**src/rtl/pwm_capture.sv**
```systemverilog
// Measures high time and rise-to-rise period of an asynchronous PWM input and flags stuck levels.
// Latency: valid after SYNC_STAGES+1 edges from the closing pwm_in rise; no backpressure, results simply overwrite.
module pwm_capture #(
    parameter int CTR_W       = 11,
    parameter int TIMEOUT     = 2047,
    parameter int SYNC_STAGES = 2
) (
    input  logic             clk,
    input  logic             rst,
    input  logic             pwm_in,
    output logic [CTR_W-1:0] high_cnt,
    output logic [CTR_W-1:0] period_cnt,
    output logic             valid,
    output logic             stuck_hi,
    output logic             stuck_lo
);

    typedef enum logic [1:0] {
        IDLE = 2'd0,
        HIGH = 2'd1,
        LOW  = 2'd2
    } state_t;

    localparam logic [CTR_W-1:0] TMO = CTR_W'(TIMEOUT);
    localparam logic [CTR_W-1:0] ONE = CTR_W'(1);

    logic [SYNC_STAGES-1:0] sync_q;
    logic                   s_d_q;
    state_t                 state_q;
    logic [CTR_W-1:0]       cnt_q;
    logic [CTR_W-1:0]       hi_len_q;
    logic [CTR_W-1:0]       high_cnt_q;
    logic [CTR_W-1:0]       period_cnt_q;
    logic                   valid_q;
    logic                   stuck_hi_q;
    logic                   stuck_lo_q;

    logic                   s;
    logic                   rise;
    logic                   fall;
    logic [CTR_W-1:0]       cnt_sat;

    assign s       = sync_q[SYNC_STAGES-1];
    assign rise    = s & ~s_d_q;
    assign fall    = ~s & s_d_q;
    // Saturating at TIMEOUT keeps the counter from ever wrapping.
    assign cnt_sat = (cnt_q == TMO) ? TMO : cnt_q + ONE;

    always_ff @(posedge clk or negedge rst) begin
        if (!rst) begin
            sync_q       <= '0;
            s_d_q        <= 1'b0;
            state_q      <= IDLE;
            cnt_q        <= '0;
            hi_len_q     <= '0;
            high_cnt_q   <= '0;
            period_cnt_q <= '0;
            valid_q      <= 1'b0;
            stuck_hi_q   <= 1'b0;
            stuck_lo_q   <= 1'b0;
        end else begin
            sync_q  <= {sync_q[SYNC_STAGES-2:0], pwm_in};
            s_d_q   <= s;
            valid_q <= 1'b0;

            if (fall) stuck_hi_q <= 1'b0;
            if (rise) stuck_lo_q <= 1'b0;

            case (state_q)
                IDLE: begin
                    cnt_q <= '0;
                    if (rise) begin
                        state_q <= HIGH;
                        cnt_q   <= ONE;
                    end
                end
                HIGH: begin
                    // An edge arriving on the timeout cycle still counts as a measurement.
                    if (fall) begin
                        state_q  <= LOW;
                        hi_len_q <= cnt_q;
                        cnt_q    <= cnt_sat;
                    end else if (cnt_q == TMO) begin
                        state_q    <= IDLE;
                        stuck_hi_q <= 1'b1;
                        cnt_q      <= '0;
                    end else begin
                        cnt_q <= cnt_sat;
                    end
                end
                LOW: begin
                    if (rise) begin
                        state_q      <= HIGH;
                        high_cnt_q   <= hi_len_q;
                        period_cnt_q <= cnt_q;
                        valid_q      <= 1'b1;
                        cnt_q        <= ONE;
                    end else if (cnt_q == TMO) begin
                        state_q    <= IDLE;
                        stuck_lo_q <= 1'b1;
                        cnt_q      <= '0;
                    end else begin
                        cnt_q <= cnt_sat;
                    end
                end
                default: begin
                    state_q <= IDLE;
                    cnt_q   <= '0;
                end
            endcase
        end
    end

    assign high_cnt   = high_cnt_q;
    assign period_cnt = period_cnt_q;
    assign valid      = valid_q;
    assign stuck_hi   = stuck_hi_q;
    assign stuck_lo   = stuck_lo_q;

endmodule

```
**config.mk**
```make
export PLATFORM = asap7
export DESIGN_NAME = pwm_capture
export DESIGN_NICKNAME = d
export VERILOG_FILES = /design/src/rtl/pwm_capture.sv
export SDC_FILE = /design/constraint.sdc
export NUM_CORES = 1
export LEC_CHECK = 0
export ABC_AREA = 0
export BUFFER_PORTS_ARGS = -buffer_cell BUFx4_ASAP7_75t_R
export CAP_MARGIN = 20
export CORE_MARGIN = 0.75
export CORE_UTILIZATION = 42
export CORNER = BC
export DETAILED_ROUTE_END_ITERATION = 8
export PLACE_DENSITY_LB_ADDON = 0.25
export SYNTH_ARGS = -nofsm -noshare
export SYNTH_HDL_FRONTEND = slang
export SYNTH_SLANG_ARGS = --single-unit
```
**constraint.sdc**
```tcl
# times in ps, capacitances in fF
create_clock -name clk -period 170 [get_ports clk]
set_input_delay 34 -clock clk [delete_from_list [all_inputs] [get_ports clk]]
set_output_delay 34 -clock clk [all_outputs]
set_load 10 [all_outputs]
```
==> qor.txt <==
Yosys cell types - 29
Clock Power Share - 12.3%
RSZ-0062 raised after global routing - yes
Commonest non-fill, non-tap cells in the layout - DFFASRHQNx1, TIEHIx1, INVx1, NAND2x1, OA21x2
First-pass iteration count of the detailed router - 2
Hold violation count in the final report - 0
Highest clock rate - 5.904 GHz
CTS tree - built
Hold Slack - 3.046 ps
Sink Count - 52
Residual DRC count - 0
IO Count - 28
Top-area cell type share of the netlist area - 57.39%
Comb power frac - 49.7%
Number of buffers created by CTS - 5
Reg power frac - 37.9%
Grt total ovfl - 0
Clk_skew - 4.529 ps
Final min period - 169.4 ps
Dpl cells - 370
Final period utilization - 99.63%
Clock-pin slew on the worst setup and hold paths - 34 ps
DP HPWL - 393.3 um
Worst-path fanout max - 7
Share of cells above drive strength 1 - 37.74%
Root buf cell - BUFx2
CP Capture Type - register
Rel. slew slack - 70.77%
Starting Density - 42.75%
Vias in the first global route - 1944
Worst skew pair latency - 42 ps
Global-route wire length before repair - 878 um
Worst min path class - in -> reg
Worst-Margin Slew - 93.53 ps
Via density - 5.630
CTS H-tree lvls - 2
Switch share - 42.41%
Post-route ant nets - 0
Final Setup Violations - 0
Top post-synthesis cells by area - DFFASRHQNx1, OA21x2, NAND2x1
Non-filler instance count after layout - 384
Wirelength per Cell - 1.388 um
Height of the die - 10.54 um
Syn-to-layout area delta - 26.28%
M3 WL - 273 um
FF+latch count, synth - 52
Pleak - 0.02199 uW
Die ar. - 111.2 um2
PD cells - 44680 nW/um2
Status - finished, final reports clean
DR WL M4 - 31 um
Synthesized area - 34.35 um2
Row count - 33
Largest net degree at the start of global routing - 53
VDD IR max - 10.96 mV
Ys Warns - 1
Crit start category - register
Switch Pwr - 822.0 uW
Syn avg cell area - 0.1576 um2
Worst EP required - 200 ps
WP data arrival - 200 ps
Register area share after synthesis - 57.39%
Vias - 2162
Cells after Synth - 218
Max Slew Vio Count - 0
Total wire length - 533 um
Initial DRC count - 51
Port Buf Inserts - 27
P_int - 1116 uW
Ant. Diodes - 0
Area leader, netlist - DFFASRHQNx1
Clock Path Buffers - 2
Core area - 80.35 um2
WS Path Type - reg -> reg
All-Layer GR Usage - 6.085%
Max Cap Viol - 0
Die width - 10.54 um
GP Congestion - 0.5494
Total Nets Final - 320
M2 wire length - 214 um
logic make-up after synthesis:
group,after synthesis,share of synthesized area (%)
AO/OA/AOI/OAI,52,16.17
XOR/XNOR,4,1.868
buffers and inverters,47,7.767
flip-flops,52,57.39
other,1,0.1273
AND/OR/NAND/NOR,62,16.68
final timing paths:
path / start / to / slack (ps) / depth (start not counted)
worst max-delay path: cnt_q[1] / cnt_q[9] / 0.6 / 5
worst min-delay path: pwm_in / sync_q[0] / 3 / 2
worst max register to register: cnt_q[1] / cnt_q[9] / 0.6 / 5
worst min register to register: sync_q[0] / sync_q[1] / 32 / 1
max in group asynchronous: rst / sync_q[0] / 129 / 2
min in group asynchronous: rst / high_cnt[4] / 13 / 2
layer usage:
metal / GRT usage, % / vias to the layer above / part of all wire [%]
M1: - / 838 / -
M3: 12.57 / 67 / 51
M5: 1.446 / 0 / 2.4
M7: 0 / - / 0
M2: 13.94 / 1238 / 40
M6: 0 / 0 / 0
M4: 1.718 / 19 / 5.8
power by group through the flow:
stage	clock network (uW)	logic (uW)	registers, uW
5_1_grt	256	996	746
4_1_cts	245	968	737
3_5_place_dp	0	960	751
3_3_place_gp	0	956	749
2_1_floorplan	0	736	749
6_report	239	964	735
flip-flops by register name, summed over array words and instances (netlist names):
name / cells
hi_len_q: 11
valid: 1
sync_q: 2
state_q: 2
high_cnt: 11
period_cnt: 11
cnt_q: 11
stuck_hi: 1
s_d_q: 1
stuck_lo: 1
timing repair:
item / in CTS / in global routing
pin swaps: 3 / 2
hold endpoints to repair: 1 / 1
gates cloned: 1 / 0
endpoints found under the setup margin: 3 / 6
hold buffers: 1 / 1
setup buffers: 0 / 3
gates resized for setup: 1 / 1
critical path: stages (launching register included):
cell         delay (ps)
DFFASRHQNx1          48
OR4x1                32
BUFx3                20
OR3x2                29
NAND2x1               9
OA211x2              19
through the flow:
| step | TNS [ps] | util, % | total power, uW | setup slack [ps] | cell area [um2] |
|---|---|---|---|---|---|
| floorplan | -155.8 | - | 1485 | -23.16 | 36.60 |
| global placement | 0 | 52.31 | 1705 | 4.935 | 42.03 |
| detailed placement | 0 | 52.31 | 1711 | 2.541 | 42.03 |
| CTS | -0.3352 | 53.55 | 1950 | -0.3352 | 43.03 |
| global route | -6.352 | 53.98 | 1999 | -3.816 | 43.38 |
| finish | 0 | 53.98 | 1938 | 0.6373 | 43.38 |
synthesized netlist by cell type:
master,count
AND3x1,2
OR5x1,1
AO21x1,5
AO32x1,1
AOI21x1,9
OA21x2,29
BUFx6f,3
BUFx3,1
AND4x1,2
OR4x2,1
NOR2x1,3
OR3x1,2
AO221x1,1
INVx1,34
AND2x2,13
XNOR2x2,1
OA211x2,4
OR2x4,1
DFFASRHQNx1,52
OA22x2,1
OR4x1,3
NAND2x1,30
NOR3x1,1
OAI21x1,2
TIEHIx1,1
OR3x2,2
OR3x4,1
XOR2x2,3
BUFx2,9
final cells by class:
| class | count | area (um2) |
|---|---|---|
| clock buffers | 6 | 0.5978 |
| clock inverters | 2 | 0.1604 |
| fillers | 423 | 36.97 |
| inverters | 34 | 1.487 |
| multi-input cells | 119 | 12.10 |
| flip-flops and latches | 52 | 19.71 |
| well taps | 66 | 1.925 |
| tie cells | 52 | 2.274 |
| repair buffers | 53 | 5.118 |
Power figures use the tool's default switching activity.
